--- config.mk ---
export PLATFORM = ihp-sg13g2
export DESIGN_NAME = id_ex_stage_flat
export DESIGN_NICKNAME = d
export VERILOG_FILES = /design/src/rtl/id_ex_stage_if.sv /design/src/rtl/id_ex_stage.sv /design/src/flat_wrapper.sv
export SDC_FILE = /design/constraint.sdc
export NUM_CORES = 1
export LEC_CHECK = 0
export ABC_AREA = 1
export BUFFER_PORTS_ARGS = -buffer_cell sg13g2_buf_2
export CAP_MARGIN = 30
export CORE_UTILIZATION = 45
export CTS_BUF_LIST = sg13g2_buf_4 sg13g2_buf_8 sg13g2_buf_16
export DETAILED_ROUTE_END_ITERATION = 6
export GPL_ROUTABILITY_DRIVEN = 0
export GPL_TIMING_DRIVEN = 0
export PLACE_DENSITY = 0.77
export SYNTH_ARGS = -nofsm -noshare
export SYNTH_HDL_FRONTEND = slang
export SYNTH_SLANG_ARGS = --single-unit
--- constraint.sdc ---
create_clock -name clk -period 1 [get_ports clk]
set_input_delay 0.05 -clock clk [delete_from_list [all_inputs] [get_ports clk]]
set_output_delay 0.05 -clock clk [all_outputs]
set_load 0.02 [all_outputs]
--- src/rtl/id_ex_stage_if.sv ---
// Signal bundle between the decode side and the ID/EX stage.
// The slave modport is the stage itself. The master modport is whatever drives decode and forwarding.
interface id_ex_stage_if #(
    parameter int DATA_WIDTH     = 32,
    parameter int REG_ADDR_WIDTH = 5,
    parameter int ALU_CTRL_WIDTH = 4
);
    logic                      stall;
    logic                      flush;
    logic                      id_valid;
    logic [DATA_WIDTH-1:0]     id_pc;
    logic [DATA_WIDTH-1:0]     id_rs1_data;
    logic [DATA_WIDTH-1:0]     id_rs2_data;
    logic [DATA_WIDTH-1:0]     id_imm;
    logic [REG_ADDR_WIDTH-1:0] id_rs1;
    logic [REG_ADDR_WIDTH-1:0] id_rs2;
    logic [REG_ADDR_WIDTH-1:0] id_rd;
    logic [ALU_CTRL_WIDTH-1:0] id_alu_control;
    logic                      id_alu_src;
    logic                      id_reg_write;
    logic                      id_mem_read;
    logic                      id_mem_write;
    logic                      id_mem_to_reg;
    logic                      id_branch;
    logic                      ex_mem_reg_write;
    logic [REG_ADDR_WIDTH-1:0] ex_mem_rd;
    logic [DATA_WIDTH-1:0]     ex_mem_result;
    logic                      mem_wb_reg_write;
    logic [REG_ADDR_WIDTH-1:0] mem_wb_rd;
    logic [DATA_WIDTH-1:0]     mem_wb_result;
    logic [DATA_WIDTH-1:0]     operand_a;
    logic [DATA_WIDTH-1:0]     operand_b;
    logic [ALU_CTRL_WIDTH-1:0] alu_control;
    logic [DATA_WIDTH-1:0]     store_data;
    logic [DATA_WIDTH-1:0]     ex_pc;
    logic [DATA_WIDTH-1:0]     ex_imm;
    logic [REG_ADDR_WIDTH-1:0] ex_rd;
    logic                      ex_valid;
    logic                      ex_reg_write;
    logic                      ex_mem_read;
    logic                      ex_mem_write;
    logic                      ex_mem_to_reg;
    logic                      ex_branch;
    logic                      load_use_hazard;

    modport master (
        output stall, flush, id_valid, id_pc, id_rs1_data, id_rs2_data, id_imm,
               id_rs1, id_rs2, id_rd, id_alu_control, id_alu_src, id_reg_write,
               id_mem_read, id_mem_write, id_mem_to_reg, id_branch,
               ex_mem_reg_write, ex_mem_rd, ex_mem_result,
               mem_wb_reg_write, mem_wb_rd, mem_wb_result,
        input  operand_a, operand_b, alu_control, store_data, ex_pc, ex_imm, ex_rd,
               ex_valid, ex_reg_write, ex_mem_read, ex_mem_write, ex_mem_to_reg,
               ex_branch, load_use_hazard
    );

    modport slave (
        input  stall, flush, id_valid, id_pc, id_rs1_data, id_rs2_data, id_imm,
               id_rs1, id_rs2, id_rd, id_alu_control, id_alu_src, id_reg_write,
               id_mem_read, id_mem_write, id_mem_to_reg, id_branch,
               ex_mem_reg_write, ex_mem_rd, ex_mem_result,
               mem_wb_reg_write, mem_wb_rd, mem_wb_result,
        output operand_a, operand_b, alu_control, store_data, ex_pc, ex_imm, ex_rd,
               ex_valid, ex_reg_write, ex_mem_read, ex_mem_write, ex_mem_to_reg,
               ex_branch, load_use_hazard
    );
endinterface

--- src/rtl/id_ex_stage.sv ---
// ID/EX pipeline register with EX/MEM and MEM/WB operand forwarding in front of the ALU.
// It also detects load-use hazards for the hazard unit.
module id_ex_stage #(
    parameter int DATA_WIDTH     = 32,
    parameter int REG_ADDR_WIDTH = 5,
    parameter int ALU_CTRL_WIDTH = 4
) (
    input logic         clk,
    input logic         rst,
    id_ex_stage_if.slave bus
);
    logic                      valid_q;
    logic [DATA_WIDTH-1:0]     pc_q;
    logic [DATA_WIDTH-1:0]     rs1_data_q;
    logic [DATA_WIDTH-1:0]     rs2_data_q;
    logic [DATA_WIDTH-1:0]     imm_q;
    logic [REG_ADDR_WIDTH-1:0] rs1_q;
    logic [REG_ADDR_WIDTH-1:0] rs2_q;
    logic [REG_ADDR_WIDTH-1:0] rd_q;
    logic [ALU_CTRL_WIDTH-1:0] alu_ctrl_q;
    logic                      alu_src_q;
    logic                      reg_write_q;
    logic                      mem_read_q;
    logic                      mem_write_q;
    logic                      mem_to_reg_q;
    logic                      branch_q;

    logic [DATA_WIDTH-1:0]     fwd_a;
    logic [DATA_WIDTH-1:0]     fwd_b;

    // A flush loads the same all-zero bubble as reset, so both share one branch.
    always_ff @(posedge clk) begin
        if (rst || bus.flush) begin
            valid_q      <= 1'b0;
            pc_q         <= '0;
            rs1_data_q   <= '0;
            rs2_data_q   <= '0;
            imm_q        <= '0;
            rs1_q        <= '0;
            rs2_q        <= '0;
            rd_q         <= '0;
            alu_ctrl_q   <= '0;
            alu_src_q    <= 1'b0;
            reg_write_q  <= 1'b0;
            mem_read_q   <= 1'b0;
            mem_write_q  <= 1'b0;
            mem_to_reg_q <= 1'b0;
            branch_q     <= 1'b0;
        end else if (!bus.stall) begin
            valid_q      <= bus.id_valid;
            pc_q         <= bus.id_pc;
            rs1_data_q   <= bus.id_rs1_data;
            rs2_data_q   <= bus.id_rs2_data;
            imm_q        <= bus.id_imm;
            rs1_q        <= bus.id_rs1;
            rs2_q        <= bus.id_rs2;
            rd_q         <= bus.id_rd;
            alu_ctrl_q   <= bus.id_alu_control;
            alu_src_q    <= bus.id_alu_src;
            // An invalid decode slot becomes a bubble: its data is kept, but its side effects are masked.
            reg_write_q  <= bus.id_valid & bus.id_reg_write;
            mem_read_q   <= bus.id_valid & bus.id_mem_read;
            mem_write_q  <= bus.id_valid & bus.id_mem_write;
            mem_to_reg_q <= bus.id_valid & bus.id_mem_to_reg;
            branch_q     <= bus.id_valid & bus.id_branch;
        end
    end

    // EX/MEM is the younger producer, so it wins over MEM/WB. A write to x0 is never forwarded.
    always_comb begin
        fwd_a = rs1_data_q;
        if (bus.ex_mem_reg_write && (bus.ex_mem_rd != '0) && (bus.ex_mem_rd == rs1_q))
            fwd_a = bus.ex_mem_result;
        else if (bus.mem_wb_reg_write && (bus.mem_wb_rd != '0) && (bus.mem_wb_rd == rs1_q))
            fwd_a = bus.mem_wb_result;
    end

    always_comb begin
        fwd_b = rs2_data_q;
        if (bus.ex_mem_reg_write && (bus.ex_mem_rd != '0) && (bus.ex_mem_rd == rs2_q))
            fwd_b = bus.ex_mem_result;
        else if (bus.mem_wb_reg_write && (bus.mem_wb_rd != '0) && (bus.mem_wb_rd == rs2_q))
            fwd_b = bus.mem_wb_result;
    end

    assign bus.operand_a     = fwd_a;
    assign bus.operand_b     = alu_src_q ? imm_q : fwd_b;
    assign bus.store_data    = fwd_b;
    assign bus.alu_control   = alu_ctrl_q;
    assign bus.ex_pc         = pc_q;
    assign bus.ex_imm        = imm_q;
    assign bus.ex_rd         = rd_q;
    assign bus.ex_valid      = valid_q;
    assign bus.ex_reg_write  = reg_write_q;
    assign bus.ex_mem_read   = mem_read_q;
    assign bus.ex_mem_write  = mem_write_q;
    assign bus.ex_mem_to_reg = mem_to_reg_q;
    assign bus.ex_branch     = branch_q;

    assign bus.load_use_hazard = valid_q && mem_read_q && (rd_q != '0) &&
                                 ((rd_q == bus.id_rs1) || (rd_q == bus.id_rs2));
endmodule

--- src/flat_wrapper.sv ---
// flat-port wrapper written by rule: the top's interface ports become plain ports
module id_ex_stage_flat 
#(
    parameter int DATA_WIDTH     = 32,
    parameter int REG_ADDR_WIDTH = 5,
    parameter int ALU_CTRL_WIDTH = 4
)
  (clk, rst, bus_stall, bus_flush, bus_id_valid, bus_id_pc, bus_id_rs1_data, bus_id_rs2_data, bus_id_imm, bus_id_rs1, bus_id_rs2, bus_id_rd, bus_id_alu_control, bus_id_alu_src, bus_id_reg_write, bus_id_mem_read, bus_id_mem_write, bus_id_mem_to_reg, bus_id_branch, bus_ex_mem_reg_write, bus_ex_mem_rd, bus_ex_mem_result, bus_mem_wb_reg_write, bus_mem_wb_rd, bus_mem_wb_result, bus_operand_a, bus_operand_b, bus_alu_control, bus_store_data, bus_ex_pc, bus_ex_imm, bus_ex_rd, bus_ex_valid, bus_ex_reg_write, bus_ex_mem_read, bus_ex_mem_write, bus_ex_mem_to_reg, bus_ex_branch, bus_load_use_hazard);
  id_ex_stage_if #(.DATA_WIDTH(DATA_WIDTH), .REG_ADDR_WIDTH(REG_ADDR_WIDTH), .ALU_CTRL_WIDTH(ALU_CTRL_WIDTH)) bus_i ();
  input logic clk;
  input logic rst;
  input wire logic [$bits(bus_i.stall)-1:0] bus_stall;
  input wire logic [$bits(bus_i.flush)-1:0] bus_flush;
  input wire logic [$bits(bus_i.id_valid)-1:0] bus_id_valid;
  input wire logic [$bits(bus_i.id_pc)-1:0] bus_id_pc;
  input wire logic [$bits(bus_i.id_rs1_data)-1:0] bus_id_rs1_data;
  input wire logic [$bits(bus_i.id_rs2_data)-1:0] bus_id_rs2_data;
  input wire logic [$bits(bus_i.id_imm)-1:0] bus_id_imm;
  input wire logic [$bits(bus_i.id_rs1)-1:0] bus_id_rs1;
  input wire logic [$bits(bus_i.id_rs2)-1:0] bus_id_rs2;
  input wire logic [$bits(bus_i.id_rd)-1:0] bus_id_rd;
  input wire logic [$bits(bus_i.id_alu_control)-1:0] bus_id_alu_control;
  input wire logic [$bits(bus_i.id_alu_src)-1:0] bus_id_alu_src;
  input wire logic [$bits(bus_i.id_reg_write)-1:0] bus_id_reg_write;
  input wire logic [$bits(bus_i.id_mem_read)-1:0] bus_id_mem_read;
  input wire logic [$bits(bus_i.id_mem_write)-1:0] bus_id_mem_write;
  input wire logic [$bits(bus_i.id_mem_to_reg)-1:0] bus_id_mem_to_reg;
  input wire logic [$bits(bus_i.id_branch)-1:0] bus_id_branch;
  input wire logic [$bits(bus_i.ex_mem_reg_write)-1:0] bus_ex_mem_reg_write;
  input wire logic [$bits(bus_i.ex_mem_rd)-1:0] bus_ex_mem_rd;
  input wire logic [$bits(bus_i.ex_mem_result)-1:0] bus_ex_mem_result;
  input wire logic [$bits(bus_i.mem_wb_reg_write)-1:0] bus_mem_wb_reg_write;
  input wire logic [$bits(bus_i.mem_wb_rd)-1:0] bus_mem_wb_rd;
  input wire logic [$bits(bus_i.mem_wb_result)-1:0] bus_mem_wb_result;
  output wire logic [$bits(bus_i.operand_a)-1:0] bus_operand_a;
  output wire logic [$bits(bus_i.operand_b)-1:0] bus_operand_b;
  output wire logic [$bits(bus_i.alu_control)-1:0] bus_alu_control;
  output wire logic [$bits(bus_i.store_data)-1:0] bus_store_data;
  output wire logic [$bits(bus_i.ex_pc)-1:0] bus_ex_pc;
  output wire logic [$bits(bus_i.ex_imm)-1:0] bus_ex_imm;
  output wire logic [$bits(bus_i.ex_rd)-1:0] bus_ex_rd;
  output wire logic [$bits(bus_i.ex_valid)-1:0] bus_ex_valid;
  output wire logic [$bits(bus_i.ex_reg_write)-1:0] bus_ex_reg_write;
  output wire logic [$bits(bus_i.ex_mem_read)-1:0] bus_ex_mem_read;
  output wire logic [$bits(bus_i.ex_mem_write)-1:0] bus_ex_mem_write;
  output wire logic [$bits(bus_i.ex_mem_to_reg)-1:0] bus_ex_mem_to_reg;
  output wire logic [$bits(bus_i.ex_branch)-1:0] bus_ex_branch;
  output wire logic [$bits(bus_i.load_use_hazard)-1:0] bus_load_use_hazard;
  assign bus_i.stall = bus_stall;
  assign bus_i.flush = bus_flush;
  assign bus_i.id_valid = bus_id_valid;
  assign bus_i.id_pc = bus_id_pc;
  assign bus_i.id_rs1_data = bus_id_rs1_data;
  assign bus_i.id_rs2_data = bus_id_rs2_data;
  assign bus_i.id_imm = bus_id_imm;
  assign bus_i.id_rs1 = bus_id_rs1;
  assign bus_i.id_rs2 = bus_id_rs2;
  assign bus_i.id_rd = bus_id_rd;
  assign bus_i.id_alu_control = bus_id_alu_control;
  assign bus_i.id_alu_src = bus_id_alu_src;
  assign bus_i.id_reg_write = bus_id_reg_write;
  assign bus_i.id_mem_read = bus_id_mem_read;
  assign bus_i.id_mem_write = bus_id_mem_write;
  assign bus_i.id_mem_to_reg = bus_id_mem_to_reg;
  assign bus_i.id_branch = bus_id_branch;
  assign bus_i.ex_mem_reg_write = bus_ex_mem_reg_write;
  assign bus_i.ex_mem_rd = bus_ex_mem_rd;
  assign bus_i.ex_mem_result = bus_ex_mem_result;
  assign bus_i.mem_wb_reg_write = bus_mem_wb_reg_write;
  assign bus_i.mem_wb_rd = bus_mem_wb_rd;
  assign bus_i.mem_wb_result = bus_mem_wb_result;
  assign bus_operand_a = bus_i.operand_a;
  assign bus_operand_b = bus_i.operand_b;
  assign bus_alu_control = bus_i.alu_control;
  assign bus_store_data = bus_i.store_data;
  assign bus_ex_pc = bus_i.ex_pc;
  assign bus_ex_imm = bus_i.ex_imm;
  assign bus_ex_rd = bus_i.ex_rd;
  assign bus_ex_valid = bus_i.ex_valid;
  assign bus_ex_reg_write = bus_i.ex_reg_write;
  assign bus_ex_mem_read = bus_i.ex_mem_read;
  assign bus_ex_mem_write = bus_i.ex_mem_write;
  assign bus_ex_mem_to_reg = bus_i.ex_mem_to_reg;
  assign bus_ex_branch = bus_i.ex_branch;
  assign bus_load_use_hazard = bus_i.load_use_hazard;
  id_ex_stage #(.DATA_WIDTH(DATA_WIDTH), .REG_ADDR_WIDTH(REG_ADDR_WIDTH), .ALU_CTRL_WIDTH(ALU_CTRL_WIDTH)) u_core (.clk(clk), .rst(rst), .bus(bus_i));
endmodule
--- ihp-sg13g2_excerpts/config.mk ---
# Some lines of ihp-sg13g2/config.mk
# A value set with ?= is a default, which the design's own settings replace.
export DONT_USE_CELLS += \
sg13g2_lgcp_1 \
sg13g2_sighold \
sg13g2_slgcp_1 \
sg13g2_dfrbp_2
export IO_PLACER_V ?= Metal2
export IO_PLACER_H ?= Metal3
export MIN_ROUTING_LAYER    ?= Metal2
export MAX_ROUTING_LAYER    ?= Metal5
--- ihp-sg13g2_excerpts/tech.lef ---
# Some lines of ihp-sg13g2/lef/sg13g2_tech.lef
LAYER Metal1
  TYPE ROUTING ;
  DIRECTION HORIZONTAL ;
  PITCH 0.42 ;
  WIDTH 0.16 ;
END Metal1
LAYER Metal2
  TYPE ROUTING ;
  DIRECTION VERTICAL ;
  PITCH 0.48 ;
  WIDTH 0.20 ;
END Metal2
LAYER Metal3
  TYPE ROUTING ;
  DIRECTION HORIZONTAL ;
  PITCH 0.42 ;
  WIDTH 0.20 ;
END Metal3
LAYER Metal4
  TYPE ROUTING ;
  DIRECTION VERTICAL ;
  PITCH 0.48 ;
  WIDTH 0.20 ;
END Metal4
LAYER Metal5
  TYPE ROUTING ;
  DIRECTION HORIZONTAL ;
  PITCH 0.42 ;
  WIDTH 0.20 ;
END Metal5
# Some lines of ihp-sg13g2/lef/sg13g2_stdcell.lef
SITE CoreSite
  CLASS CORE ;
  SIZE 0.48 BY 3.78 ;
END CoreSite
--- ihp-sg13g2_excerpts/setRC.tcl ---
# Some lines of ihp-sg13g2/setRC.tcl
# kohm/um and pF/um, for estimates until the routed wires are extracted.
set_layer_rc -layer Metal2 -resistance 2.53519E-03 -capacitance 1.69121E-04
set_layer_rc -layer Metal3 -resistance 1.54329E-03 -capacitance 1.82832E-04
set_layer_rc -layer Metal4 -resistance 6.31424E-04 -capacitance 1.66454E-04
set_layer_rc -layer Metal5 -resistance 6.84051E-04 -capacitance 8.57431E-05
set_wire_rc -signal -resistance 2.07259E-03 -capacitance 1.73072E-04
set_wire_rc -clock -resistance 2.48603E-03 -capacitance 1.44812E-04
--- ihp-sg13g2_excerpts/cells.lib ---
/* Parts of the Liberty data used for synthesis and timing (excerpt, values as in the source).
   Cells: for some kinds of gate, the type with the most instances after synthesis (run 1). Some
   cells of the worst setup path after synthesis (run 1) are included. Some of that path's arcs have
   their delay table, in full. Other cells, attributes and tables are omitted. */
/* ihp-sg13g2/lib/sg13g2_stdcell_typ_1p20V_25C.lib */
library (sg13g2_stdcell_typ_1p20V_25C) {
  delay_model : table_lookup;
  capacitive_load_unit (1,pf);
  leakage_power_unit : "1pW";
  time_unit : "1ns";
  voltage_unit : "1V";
  nom_temperature : 25;
  nom_voltage : 1.2;
  operating_conditions (sg13g2_stdcell_typ_1p20V_25C) {
    process : 1;
    temperature : 25;
    voltage : 1.2;
  }
  lu_table_template (TIMING_DELAY_7x7ds1) {
    variable_1 : input_net_transition;
    variable_2 : total_output_net_capacitance;
  }
  cell (sg13g2_a21oi_1) {
    area : 9.072;
    cell_leakage_power : 114.477;
    pin (Y) {
      direction : "output";
      function : "!((A1*A2)+B1)";
      max_capacitance : 0.3;
    }
    pin (A1) {
      direction : "input";
      capacitance : 0.00301392;
    }
    pin (A2) {
      direction : "input";
      capacitance : 0.00304949;
    }
    pin (B1) {
      direction : "input";
      capacitance : 0.00287829;
    }
  }
  cell (sg13g2_buf_8) {
    area : 23.5872;
    pin (X) {
      direction : "output";
      function : "A";
      max_capacitance : 2.4;
      timing () {
        related_pin : "A";
        timing_sense : positive_unate;
        timing_type : combinational;
        cell_rise (TIMING_DELAY_7x7ds1) {
          index_1 ("0.0186, 0.0966, 0.174, 0.3294, 0.6408, 1.263, 2.5074");
          index_2 ("0.001, 0.1872, 0.312, 0.5184, 0.864, 1.44, 2.4");
          values ( \
            "0.0558704, 0.128711, 0.172578, 0.244419, 0.365035, 0.565099, 0.898737", \
            "0.0936785, 0.167695, 0.211413, 0.283443, 0.403843, 0.604508, 0.938082", \
            "0.118276, 0.194256, 0.23788, 0.309986, 0.430223, 0.630608, 0.964049", \
            "0.153844, 0.234287, 0.277558, 0.348997, 0.468887, 0.668695, 1.00243", \
            "0.202884, 0.292883, 0.335451, 0.406911, 0.526009, 0.725633, 1.05896", \
            "0.269509, 0.377137, 0.419155, 0.489546, 0.608051, 0.806617, 1.13888", \
            "0.359444, 0.487487, 0.536873, 0.606497, 0.725066, 0.923544, 1.25452" \
          );
        }
      }
    }
    pin (A) {
      direction : "input";
      capacitance : 0.00856578;
    }
  }
  cell (sg13g2_dfrbpq_1) {
    area : 48.9888;
    cell_leakage_power : 510.516;
    pin (Q) {
      direction : "output";
      function : "IQ";
      max_capacitance : 0.3;
    }
    pin (CLK) {
      direction : "input";
      capacitance : 0.00276968;
    }
    pin (D) {
      direction : "input";
      capacitance : 0.00141962;
    }
    pin (RESET_B) {
      direction : "input";
      capacitance : 0.00508666;
    }
    ff (IQ,IQN) {
      clear : "RESET_B'";
      clocked_on : "CLK";
      next_state : "D";
    }
  }
  cell (sg13g2_inv_1) {
    area : 5.4432;
    cell_leakage_power : 63.0032;
    pin (Y) {
      direction : "output";
      function : "!(A)";
      max_capacitance : 0.3;
    }
    pin (A) {
      direction : "input";
      capacitance : 0.00286745;
    }
  }
  cell (sg13g2_nor2b_2) {
    area : 12.7008;
    pin (Y) {
      direction : "output";
      function : "!(A+!B_N)";
      max_capacitance : 0.6;
      timing () {
        related_pin : "B_N";
        timing_sense : positive_unate;
        timing_type : combinational;
        cell_rise (TIMING_DELAY_7x7ds1) {
          index_1 ("0.0186, 0.0966, 0.174, 0.3294, 0.6408, 1.263, 2.5074");
          index_2 ("0.001, 0.0468, 0.078, 0.1296, 0.216, 0.36, 0.6");
          values ( \
            "0.0785573, 0.213982, 0.30378, 0.452294, 0.700361, 1.11411, 1.80351", \
            "0.116584, 0.252127, 0.34221, 0.490906, 0.739416, 1.15316, 1.84362", \
            "0.14183, 0.278166, 0.368214, 0.51686, 0.765546, 1.17908, 1.86885", \
            "0.178896, 0.316831, 0.406917, 0.555457, 0.803968, 1.21797, 1.90772", \
            "0.230183, 0.372619, 0.462722, 0.611102, 0.859727, 1.27363, 1.96328", \
            "0.299348, 0.451771, 0.541562, 0.690273, 0.938432, 1.35275, 2.04218", \
            "0.39223, 0.563752, 0.653312, 0.801278, 1.05065, 1.46385, 2.15312" \
          );
        }
      }
    }
    pin (A) {
      direction : "input";
      capacitance : 0.00567165;
    }
    pin (B_N) {
      direction : "input";
      capacitance : 0.00268047;
    }
  }
  cell (sg13g2_o21ai_1) {
    area : 9.072;
    cell_leakage_power : 126.64;
    pin (Y) {
      direction : "output";
      function : "!((A1+A2)*B1)";
      max_capacitance : 0.3;
    }
    pin (A1) {
      direction : "input";
      capacitance : 0.00337155;
    }
    pin (A2) {
      direction : "input";
      capacitance : 0.0033406;
    }
    pin (B1) {
      direction : "input";
      capacitance : 0.00320963;
    }
  }
}
# The excerpt's cells in the synthesized netlist (run 1)
[synth_cell_usage] cell_type="inv_1" n=185 area_um2=1007.0
[synth_cell_usage] cell_type="dfrbpq_1" n=154 area_um2=7544.3
[synth_cell_usage] cell_type="a21oi_1" n=152 area_um2=1378.9
[synth_cell_usage] cell_type="o21ai_1" n=149 area_um2=1351.7
[synth_cell_usage] cell_type="buf_8" n=4 area_um2=94.3
[synth_cell_usage] cell_type="nor2b_2" n=1 area_um2=12.7
[synth_cell_usage] cell_type="other types (18)" n=539 area_um2=4741.3
[synth_cell_usage] cell_type="all cells" n=1184 area_um2=16130.2

# Cell delays on the worst setup path before layout (run 1)
# Ideal clock, no wire load.
[synth_path_start] path_kind="register to output" launch_clock_arrival_ns=0.0000
[synth_arcs] cell_type="dfrbpq_1" arc="CLK->Q" edges="rise->fall" input_transition_ns=0.0000 fanout=3 load_cap_pF=0.0146 cell_delay_ns=0.1787
[synth_arcs] cell_type="xor2_1" arc="A->X" edges="fall->fall" input_transition_ns=0.0536 fanout=1 load_cap_pF=0.0031 cell_delay_ns=0.1064
[synth_arcs] cell_type="nor2_1" arc="A->Y" edges="fall->rise" input_transition_ns=0.0445 fanout=1 load_cap_pF=0.0027 cell_delay_ns=0.0601
[synth_arcs] cell_type="nor2b_2" arc="B_N->Y" edges="rise->rise" input_transition_ns=0.0462 fanout=1 load_cap_pF=0.0087 cell_delay_ns=0.1148
[synth_arcs] cell_type="buf_8" arc="A->X" edges="rise->rise" input_transition_ns=0.0635 fanout=6 load_cap_pF=0.0195 cell_delay_ns=0.0849
[synth_arcs] cell_type="nand2_2" arc="A->Y" edges="rise->fall" input_transition_ns=0.0254 fanout=5 load_cap_pF=0.0310 cell_delay_ns=0.0966
[synth_arcs] cell_type="buf_8" arc="A->X" edges="fall->fall" input_transition_ns=0.1033 fanout=10 load_cap_pF=0.0550 cell_delay_ns=0.1218
[synth_arcs] cell_type="nand2_2" arc="A->Y" edges="fall->rise" input_transition_ns=0.0384 fanout=1 load_cap_pF=0.0029 cell_delay_ns=0.0282
[synth_arcs] cell_type="nand3_1" arc="A->Y" edges="rise->fall" input_transition_ns=0.0229 fanout=2 load_cap_pF=0.0054 cell_delay_ns=0.0722
[synth_arcs] cell_type="nand3_1" arc="A->Y" edges="fall->rise" input_transition_ns=0.0718 fanout=1 load_cap_pF=0.0029 cell_delay_ns=0.0484
[synth_arcs] cell_type="nand2_1" arc="A->Y" edges="rise->fall" input_transition_ns=0.0447 fanout=1 load_cap_pF=0.0200 cell_delay_ns=0.1228
[synth_path_end] t_arrival_ns=1.0348 t_required_ns=0.9500 path_slack_ns=-0.0848

==> results.yml, run 1 <==
outcome:
  status: "finished with violations"
  violations: "max-fanout violations, negative setup slack"
power_and_ir_drop:
  seq_power_share_pct: 47.1
  power_density_mw_per_mm2: 662
  internal_power_mw: 14.8
  swShare_pct: 20.5
  combPwrFrac_pct: 14.9
  p_clk_share_pct: 38.1
  p_leak_nw: 745
  p_switching_mw: 3.81
  ir_drop_uv: 13300
timing:
  setup_viol: 97
  slew_violations: 0
  slew_headroom_pct: 89.6
  hold_slack_ns: 0.0461
  hold_violations: 0
  max_freq_mhz: 564
  period_minus_slack_ns: 1.77
  worst_pin_slew_ns: 0.261
  drv_fanout: 1
  finalCritPeriodShare_pct: 177
  fin_ws_ns: -0.774
  rsz0062_at_grt: "yes"
  clock_skew_ns: 0
synthesis:
  syn_area_per_cell_um2: 13.6
  seq_area_frac_synth_pct: 46.8
  ys_ff_latch: 154
  syn_area_mm2: 0.0161
  yosysWarnings: 1
  ys_types: 24
  netlist_instances: 1184
final_layout:
  fillCellCount: 1301
  final_cells: 2080
  drive_gt1_share_pct: 33.7
  syn_to_final_growth_pct: 74.6
  diodes: 0
  final_nets: 2307
critical_path:
  cp_data_arrival_time_ns: 1.72
  r2r_start: "u_core.bus.ex_reg_write$_SDFFE_PP0N_"
  crit_type: "flop to output pin"
  r2r-end: "u_core.bus.ex_reg_write$_SDFFE_PP0N_"
  worstSetupEndpointType: "output pin"
  critPathMostFrequentCell: "nand3_1"
  r2r_cells: 3
  start_kind: "flop"
  critPathLaunch: "u_core.rs2_q[1]$_SDFFE_PP0N_"
  max_stage_delay_ns: 0.19
  reg2reg_slack_ns: 0.15
  critPathMaxFanout: 8
  required_ns: 0.95
  path_cells: "xor2_1 -> nor2_1 -> nor2b_2 -> buf_8 -> buf_1 -> buf_2 -> buf_4 -> nand3_1 -> nand3_1 -> nand3_1 -> nand2_2 -> buf_2"
  cpMaxStageDelayCell: "dfrbpq_2"
global_routing:
  grt_pass1_vias: 11900
  grt_pass1_wl_um: 93700
  antenna_found_initial: 0
  grt_max_degree: 17
  grt.overflow.total: 0
  grtUsageTotal_pct: 16.5
die:
  die_h_um: 224
  placementRows: 49
  core_mm2: 0.0349
  start_util_pct: 46.2
  num_tap_cells: 0
  die_area_mm2: 0.0503
  dieWidth_um: 224
  io-pin-count: 410
routing:
  dr_wl_metal3_um: 28400
  wl_metal2_um: 32000
  wl_metal4_um: 5660
  drtIter0Drc: 1108
  drt-vias-per-instance: 5.82
  wl_per_cell_um: 31.7
  dr.pass1.iters: 5
  vias: 12100
  drcViolationCount: 0
  ant_nets: 0
  wirelength_um: 66000
clock_tree:
  htreeDepth: 5
  path_clk_slew_ns: 0.03
  cts_tree: "done"
  clk_latency_ns: 0.37
  numCtsBuffers: 49
  clk_path_buf_depth: 3
  root_buffer: "buf_8"
  clock-sinks: 154
hold_path:
  whs_endpoint: "u_core.alu_src_q$_SDFFE_PP0N_"
  hp-class: "input pin to flop"
  hp-start: "bus_stall"
  whs_path_depth: 3
placement:
  dp_slack_ns: -0.785
  hpwl_um: 45700
  portBuffers: 408
  place_inst: 1829
job:
  cap_violations: 0
==> Yosys cell counts <==
master      n  share of area [%]
nor3_1      6               0.34
xor2_1     13                1.2
nand2_1   139                6.3
o21ai_1   149                8.4
nor4_1      2               0.13
buf_1      50                2.2
nand3_1    98                5.5
tiehi       1              0.045
inv_1     185                6.2
and2_1     33                1.9
nor2b_1    32                1.8
buf_8       4               0.58
and3_1      1              0.079
nor2_1     42                1.9
buf_4       1              0.090
nor2b_2     1              0.079
a22oi_1    42                2.8
buf_2      34                1.9
nand4_1     1              0.067
inv_2       2              0.090
nand2_2    31                2.1
dfrbpq_1  154                 47
a21oi_1   152                8.5
xnor2_1    11               0.99
==> critical path, delay by kind of cell, from the launching register on <==
| kind | cells | cell delay (ns) |
|---|---|---|
| XOR/XNOR | 1 | 0.10 |
| buffers and inverters | 5 | 0.50 |
| AND/OR/NAND/NOR | 6 | 0.56 |
| flip-flops | 1 | 0.19 |
==> stage by stage <==
step / utilization, % / area, um^2 / total power, mW / TNS (ns)
after floorplan: - / 17400 / 9.75 / -1.71
after global placement: 60.5 / 21100 / 10.6 / -50.55
after detailed placement: 62.2 / 21700 / 10.7 / -131.72
after CTS: 77.9 / 27200 / 18.3 / -66.43
after global routing: 80.6 / 28200 / 19.1 / -76.15
final: 80.6 / 28200 / 18.6 / -65.73
==> power groups by stage <==
stage          combinational (mW)  sequential, mW  clock, mW
6_report                     2.77            8.77       7.09
5_1_grt                      2.93            8.78       7.36
4_1_cts                      2.51            8.76       7.03
3_5_place_dp                 1.89            8.82          0
3_3_place_gp                 1.78            8.81          0
2_1_floorplan               0.894            8.86          0
==> area by class of cell <==
type	count	area (um^2)	share of cell area, %
repair buffers	687	8790	31.2
flip-flops and latches	154	7570	26.9
multi-input cells	753	7040	25.0
clock buffers	49	1500	5.34
tie cells	154	1120	3.97
plain buffers	87	1060	3.75
inverters	187	1030	3.67
clock inverters	9	49.0	0.174
==> logic make-up after synthesis <==
logic type	share of synthesized area [%]
AND/OR/NAND/NOR	20.1
flip-flops	46.8
other	0.0450
buffers and inverters	11.2
XOR/XNOR	2.16
AO/OA/AOI/OAI	19.8
==> routing by layer <==
| layer | up-vias | part of all wire, % | track usage [%] |
|---|---|---|---|
| Metal1 | 5594 | - | - |
| Metal2 | 5722 | 48 | 41.4 |
| Metal3 | 774 | 43 | 25.2 |
| Metal4 | 10 | 8.6 | 1.14 |
| Metal5 | - | 0.027 | 0 |
==> how the worst max path moves through the flow <==
stage | end | slack (ns)
floorplan | bus_operand_b[10] | -0.04
global placement | bus_operand_a[16] | -0.34
detailed placement | u_core.bus.ex_imm[5]$_SDFFE_PP0N_ | -0.79
CTS | bus_operand_b[4] | -0.76
global route | bus_operand_b[28] | -0.87
finish | bus_operand_b[30] | -0.77
==> cells in the final DEF (no fill, tap or decap), types with 42 or more instances in the layout <==
cell type	instances
a22oi_1	42
nand2_2	69
dfrbpq_1	139
dlygate4sd3_1	161
a21oi_1	152
o21ai_1	149
buf_1	96
inv_1	191
nand3_1	98
tiehi	154
buf_2	394
buf_8	123
nand2_1	101
==> what timing repair did <==
action	CTS	global route
setup buffers	16	22
resized for setup	162	104
pin swaps	37	47
gates cloned	0	0
hold buffers	161	0
setup endpoints to repair	218	208
endpoints found under the hold margin	154	0
Note: power is estimated with default switching activity, not from simulation.
==> run 2: changes to the inputs <==
ABC_AREA = unset   (was 1)
CORE_UTILIZATION = 46   (was 45)
PLACE_DENSITY = 0.78   (was 0.77)
==> results.yml, run 2 <==
placement:
  place_inst: 1730
  portBuffers: 408
  dp_slack_ns: -0.870
  hpwl_um: 48300
  placed_area_mm2: 0.0225
synthesis:
  synth_mux_area_share_pct: 6.92
  syn_area_mm2: 0.0168
  ys_top_cells_by_area: "dfrbpq_1, a21oi_1, nand2b_1"
  yosysTopAreaCell: "dfrbpq_1"
  yosys.area.top_type_share_pct: 45.0
  seq_area_frac_synth_pct: 45.0
  synthSimpleGateAreaFrac_pct: 21.2
  ys_ff_latch: 154
  synth_comb_area_leader: "simple AND/OR/NAND/NOR gates"
  netlist_instances: 1081
  synth_ff_type: "dfrbpq_1"
  syn_area_per_cell_um2: 15.5
  yosysMostFrequentCell: "a21oi_1"
  yosysWarnings: 1
  ys_types: 28
  synth_compound_area_share_pct: 15.7
  synth_xor_xnor_area_share_pct: 2.60
  synth_common_cells: "a21oi_1, dfrbpq_1, nand2_1, nand2b_1, buf_1"
outcome:
  violations: "max-fanout violations, negative setup slack"
  status: "finished with violations"
global_routing:
  grt_pass1_vias: 11700
  grt.overflow.total: 0
  grt_max_degree: 17
  grt_pass1_wl_um: 96900
  grtUsageTotal_pct: 17.2
  antenna_found_initial: 0
final_layout:
  drive_gt1_share_pct: 36.2
  diodes: 0
  final_cell_mix: "buf_2, dlygate4sd3_1, tiehi"
  final_nets: 2201
  final_cells: 1972
  final_area_mm2: 0.0292
  layout_commonest_cell: "buf_2"
  syn_to_final_growth_pct: 74.2
hold_path:
  hp-class: "input pin to flop"
  whs_endpoint: "u_core.bus.ex_imm[12]$_SDFFE_PP0N_"
  whs_path_depth: 4
  hp-start: "bus_stall"
critical_path:
  required_ns: 0.95
  r2r_start: "u_core.alu_src_q$_SDFFE_PP0N_"
  critPathMaxFanout: 8
  crit_type: "flop to output pin"
  cp_data_arrival_time_ns: 1.79
  start_kind: "flop"
  cpMaxStageDelayCell: "or4_1"
  worstSetupEndpointType: "output pin"
  max_stage_delay_ns: 0.28
  critPathMostFrequentCell: "buf_16"
  r2r_cells: 7
  r2r-end: "u_core.alu_src_q$_SDFFE_PP0N_"
  reg2reg_slack_ns: 0.05
  path_cells: "buf_1 -> xor2_1 -> or4_1 -> buf_8 -> buf_1 -> buf_16 -> buf_16 -> buf_16 -> buf_16 -> nor2_2 -> a21oi_2 -> buf_8"
die:
  placementRows: 50
  io-pin-count: 410
  core_mm2: 0.0360
  die_area_mm2: 0.0511
  die_h_um: 226
  dieWidth_um: 226
  start_util_pct: 46.6
  num_tap_cells: 0
timing:
  hold_violations: 0
  fin_ws_ns: -0.844
  setup_viol: 97
  finalCritPeriodShare_pct: 184
  rsz0062_at_grt: "yes"
  period_minus_slack_ns: 1.84
  slew_violations: 0
  clock_skew_ns: 0
  drv_fanout: 1
  hold_slack_ns: 0.129
  worst_pin_slew_ns: 0.291
  slew_headroom_pct: 88.4
  max_freq_mhz: 542
clock_tree:
  numCtsBuffers: 49
  cts_tree: "done"
  clock-sinks: 154
  htreeDepth: 5
  path_clk_slew_ns: 0.03
  root_buffer: "buf_8"
  clk_path_buf_depth: 3
  clk_latency_ns: 0.36
routing:
  wirelength_um: 69200
  drcViolationCount: 0
  ant_nets: 0
  drtIter0Drc: 999
  vias: 12000
  drt-vias-per-instance: 6.06
  wl_per_cell_um: 35.1
  dr.pass1.iters: 5
job:
  cap_violations: 0
power_and_ir_drop:
  ir_drop_uv: 19200
  power_density_mw_per_mm2: 632
  p_leak_nw: 763
==> run 2: changes by cell type after synthesis, sizes merged, moves of 31 or more <==
cell,change
nand2b,+149
o21ai,-147
inv,-123
nand3,-91
mux2,+64
a21oi,+62
a22oi,-37
and2,-33
a221oi,+32
nor4,+32
nor2b,-31
==> run 2: worst max-delay path by stage <==
| stage | start | endpoint | slack (ns) | depth (start not counted) |
|---|---|---|---|---|
| final | u_core.rs2_q[1]$_SDFFE_PP0N_ | bus_store_data[16] | -0.84 | 12 |
| after global routing | u_core.rs2_q[4]$_SDFFE_PP0N_ | bus_operand_b[18] | -0.96 | 9 |
| after CTS | u_core.rs2_q[2]$_SDFFE_PP0N_ | bus_operand_b[11] | -0.89 | 9 |
| after detailed placement | u_core.rs1_q[4]$_SDFFE_PP0N_ | bus_operand_a[19] | -0.87 | 7 |
| after global placement | u_core.rs1_q[4]$_SDFFE_PP0N_ | bus_operand_a[19] | -0.59 | 6 |
| after floorplan | u_core.rs2_q[4]$_SDFFE_PP0N_ | bus_operand_b[0] | -0.18 | 8 |
==> run 2: worst max-delay path: cells and delay by family, from the launching register on <==
kind | cells | cell delay (ns)
flip-flops | 1 | 0.19
AO/OA/AOI/OAI | 1 | 0.05
XOR/XNOR | 1 | 0.10
AND/OR/NAND/NOR | 2 | 0.35
buffers and inverters | 8 | 0.73
==> run 2: metal layers <==
layer	track usage [%]	wire, um
Metal2	42.7	32800
Metal3	26.1	29400
Metal4	2.14	6900
Metal5	0	87
==> run 2: final cells by class <==
| cell class | instances | area, um^2 |
|---|---|---|
| Multi-Input combinational cell | 766 | 8450 |
| Clock buffer | 49 | 1500 |
| Inverter | 64 | 348 |
| Buffer | 94 | 1290 |
| Timing Repair Buffer | 684 | 8900 |
| Sequential cell | 154 | 7570 |
| Clock inverter | 7 | 38.1 |
| Tie cell | 154 | 1120 |
| Fill cell | 1248 | 6800 |
==> run 2: through the flow <==
step | power (mW) | util, % | TNS (ns)
2_1_floorplan | 9.64 | - | -8.19
3_3_place_gp | 10.5 | 60.7 | -67.01
3_5_place_dp | 10.6 | 62.5 | -123.15
4_1_cts | 18.2 | 79.6 | -71.79
5_1_grt | 18.9 | 81.1 | -81.39
6_report | 18.5 | 81.1 | -71.08
==> run 2: cell families after synthesis <==
logic type	Yosys count
other	1
buffers and inverters	160
DFF	154
and+or+nand+nor	419
muxes	64
xor gates and xnor gates	30
AOI/OAI and AO/OA	253
==> run 2: power breakdown <==
group	internal (mW)	switching, mW	total, mW
Sequential	8.57	0.0882	8.66
Combinational	1.40	1.32	2.72
Clock	4.76	2.32	7.08
Total	14.7	3.73	18.5
==> run 2: repair_timing <==
item,4_1_cts,5_1_grt
gates cloned,0,0
resized for setup,210,71
setup endpoints to repair,161,171
pin swaps,33,17
setup buffers,28,9
hold endpoints to repair,154,0
hold buffers,154,0
==> run 3: changes to the inputs <==
CORE_ASPECT_RATIO = 2   (was unset)
REMOVE_ABC_BUFFERS = 1   (was unset)
==> results.yml, run 3 (synthesis gave the netlist of run 2 again) <==
critical_path:
  cp_num_cells: 9
  max_stage_delay_ns: 0.28
  cpMaxStageDelayCell: "or4_2"
  r2r_cells: 4
  worstSetupEndpointType: "output pin"
  cp_data_arrival_time_ns: 1.91
  r2r-end: "u_core.alu_src_q$_SDFFE_PP0N_"
  critPathBufInv: 4
  critPathMaxFanout: 7
  critPathLaunch: "u_core.rs2_q[4]$_SDFFE_PP0N_"
  critPathMostFrequentCell: "buf_8"
  endpoint: "bus_operand_b[8]"
  reg2reg_slack_ns: 0.07
  start_kind: "flop"
  cp_top_family: "simple AND/OR/NAND/NOR gates"
  path_cells: "xnor2_1 -> nand3_1 -> or4_2 -> buf_8 -> nor2b_2 -> buf_8 -> buf_16 -> a221oi_1 -> buf_2"
  crit_type: "flop to output pin"
  required_ns: 0.95
  r2r_start: "u_core.alu_src_q$_SDFFE_PP0N_"
routing:
  drtIter0Drc: 1103
  wl_per_cell_um: 34.6
  dr.pass1.iters: 5
  drt-vias-per-instance: 6.19
  vias: 12100
  wirelength_um: 67300
  ant_nets: 0
  drcViolationCount: 0
global_routing:
  grt_pass1_vias: 11200
  grt_max_degree: 17
  grt_pass1_wl_um: 89000
  antenna_found_initial: 0
  grt.overflow.total: 0
  grtUsageTotal_pct: 15.5
outcome:
  violations: "max-fanout violations, negative setup slack"
  status: "finished with violations"
power_and_ir_drop:
  power_density_mw_per_mm2: 640
  p_clk_share_pct: 38.5
  ir_drop_uv: 11400
  swShare_pct: 19.9
  internal_power_mw: 14.7
  p_switching_mw: 3.66
  combPwrFrac_pct: 14.3
  seq_power_share_pct: 47.2
  p_leak_nw: 802
final_layout:
  syn_to_final_growth_pct: 71.0
  fillCellCount: 1223
  final_cell_mix: "buf_2, dlygate4sd3_1, tiehi"
  diodes: 0
  drive_gt1_share_pct: 33.4
  final_cells: 1948
  final_nets: 2178
  layout_commonest_cell: "buf_2"
timing:
  hold_violations: 0
  clock_skew_ns: 0
  finalCritPeriodShare_pct: 196
  period_minus_slack_ns: 1.96
  fin_ws_ns: -0.960
  drv_fanout: 1
  rsz0062_at_grt: "yes"
  setup_viol: 99
  slew_violations: 0
  hold_slack_ns: 0.225
  slew_headroom_pct: 87.6
  worst_pin_slew_ns: 0.312
  max_freq_mhz: 510
die:
  placementRows: 71
  die_h_um: 305
  die_area_mm2: 0.0519
  io-pin-count: 410
  start_util_pct: 46.5
  dieWidth_um: 170
  core_mm2: 0.0361
  num_tap_cells: 0
clock_tree:
  path_clk_slew_ns: 0.03
  numCtsBuffers: 49
  clk_latency_ns: 0.37
  htreeDepth: 5
  clock-sinks: 154
  clk_path_buf_depth: 3
  cts_tree: "done"
  root_buffer: "buf_8"
placement:
  place_inst: 1690
  portBuffers: 409
  dp_slack_ns: -1.71
  hpwl_um: 41000
hold_path:
  hp-class: "input pin to flop"
job:
  cap_violations: 0
run 3: area by class of cell:
type	count	area [um^2]	share of cell area, %
sequential	154	7570	26.4
tie	154	1120	3.90
clock inverter	6	32.7	0.114
multi-input combinational	766	8250	28.7
clock buffer	49	1500	5.24
inverter	64	348	1.21
timing repair buffer	755	9870	34.4
run 3: how the worst min path moves through the flow:
stage                                from                                      to  slack, ns  depth (start not counted)
finish                          bus_stall      u_core.bus.ex_imm[25]$_SDFFE_PP0N_       0.23                          5
detailed placement  bus_id_alu_control[1]  u_core.bus.alu_control[1]$_SDFFE_PP0N_       0.23                          3
global placement           bus_id_imm[10]      u_core.bus.ex_imm[10]$_SDFFE_PP0N_       0.23                          3
CTS                             bus_stall  u_core.bus.alu_control[1]$_SDFFE_PP0N_       0.16                          5
floorplan                       bus_stall           u_core.alu_src_q$_SDFFE_PP0N_       0.16                          2
global route               bus_id_imm[24]      u_core.bus.ex_imm[24]$_SDFFE_PP0N_       0.20                          4
run 3: what timing repair did:
item                                   in CTS  in global routing
setup endpoints to repair                  99                112
gates cloned                                0                  0
pin swaps                                  82                 31
hold buffers                              154                  0
endpoints found under the hold margin     154                  0
gates resized for setup                   199                120
setup buffers                              28                 31
run 3: per-stage QoR:
step / area (um^2) / util [%] / TNS [ns] / total power, mW
after CTS: 27200 / 75.5 / -76.51 / 17.9
after global routing: 28700 / 79.5 / -87.31 / 18.8
final: 28700 / 79.5 / -75.72 / 18.4
after floorplan: 16800 / - / -229.81 / 9.50
after detailed placement: 21600 / 59.8 / -149.28 / 10.4
after global placement: 20500 / 56.9 / -547.79 / 10.4
run 3: routing by layer:
metal	track usage, %	vias up	wire, um
Metal2	39.6	5712	32100
Metal4	1.56	21	7830
Metal1	-	5367	-
Metal3	22.7	967	27300
Metal5	0	-	79
run 3: tightest hold or removal path: stages:
cell and delay (ns):
buf_2 0.08, buf_1 0.14, buf_1 0.16, nand2_1 0.06, a21oi_1 0.06
run 3: power by group through the flow:
stage	Sequential [mW]	Combinational [mW]	Clock [mW]
after global routing	8.67	2.78	7.35
after detailed placement	8.71	1.71	0
after floorplan	8.75	0.747	0
after global placement	8.72	1.72	0
after CTS	8.65	2.31	6.98
final	8.66	2.63	7.06
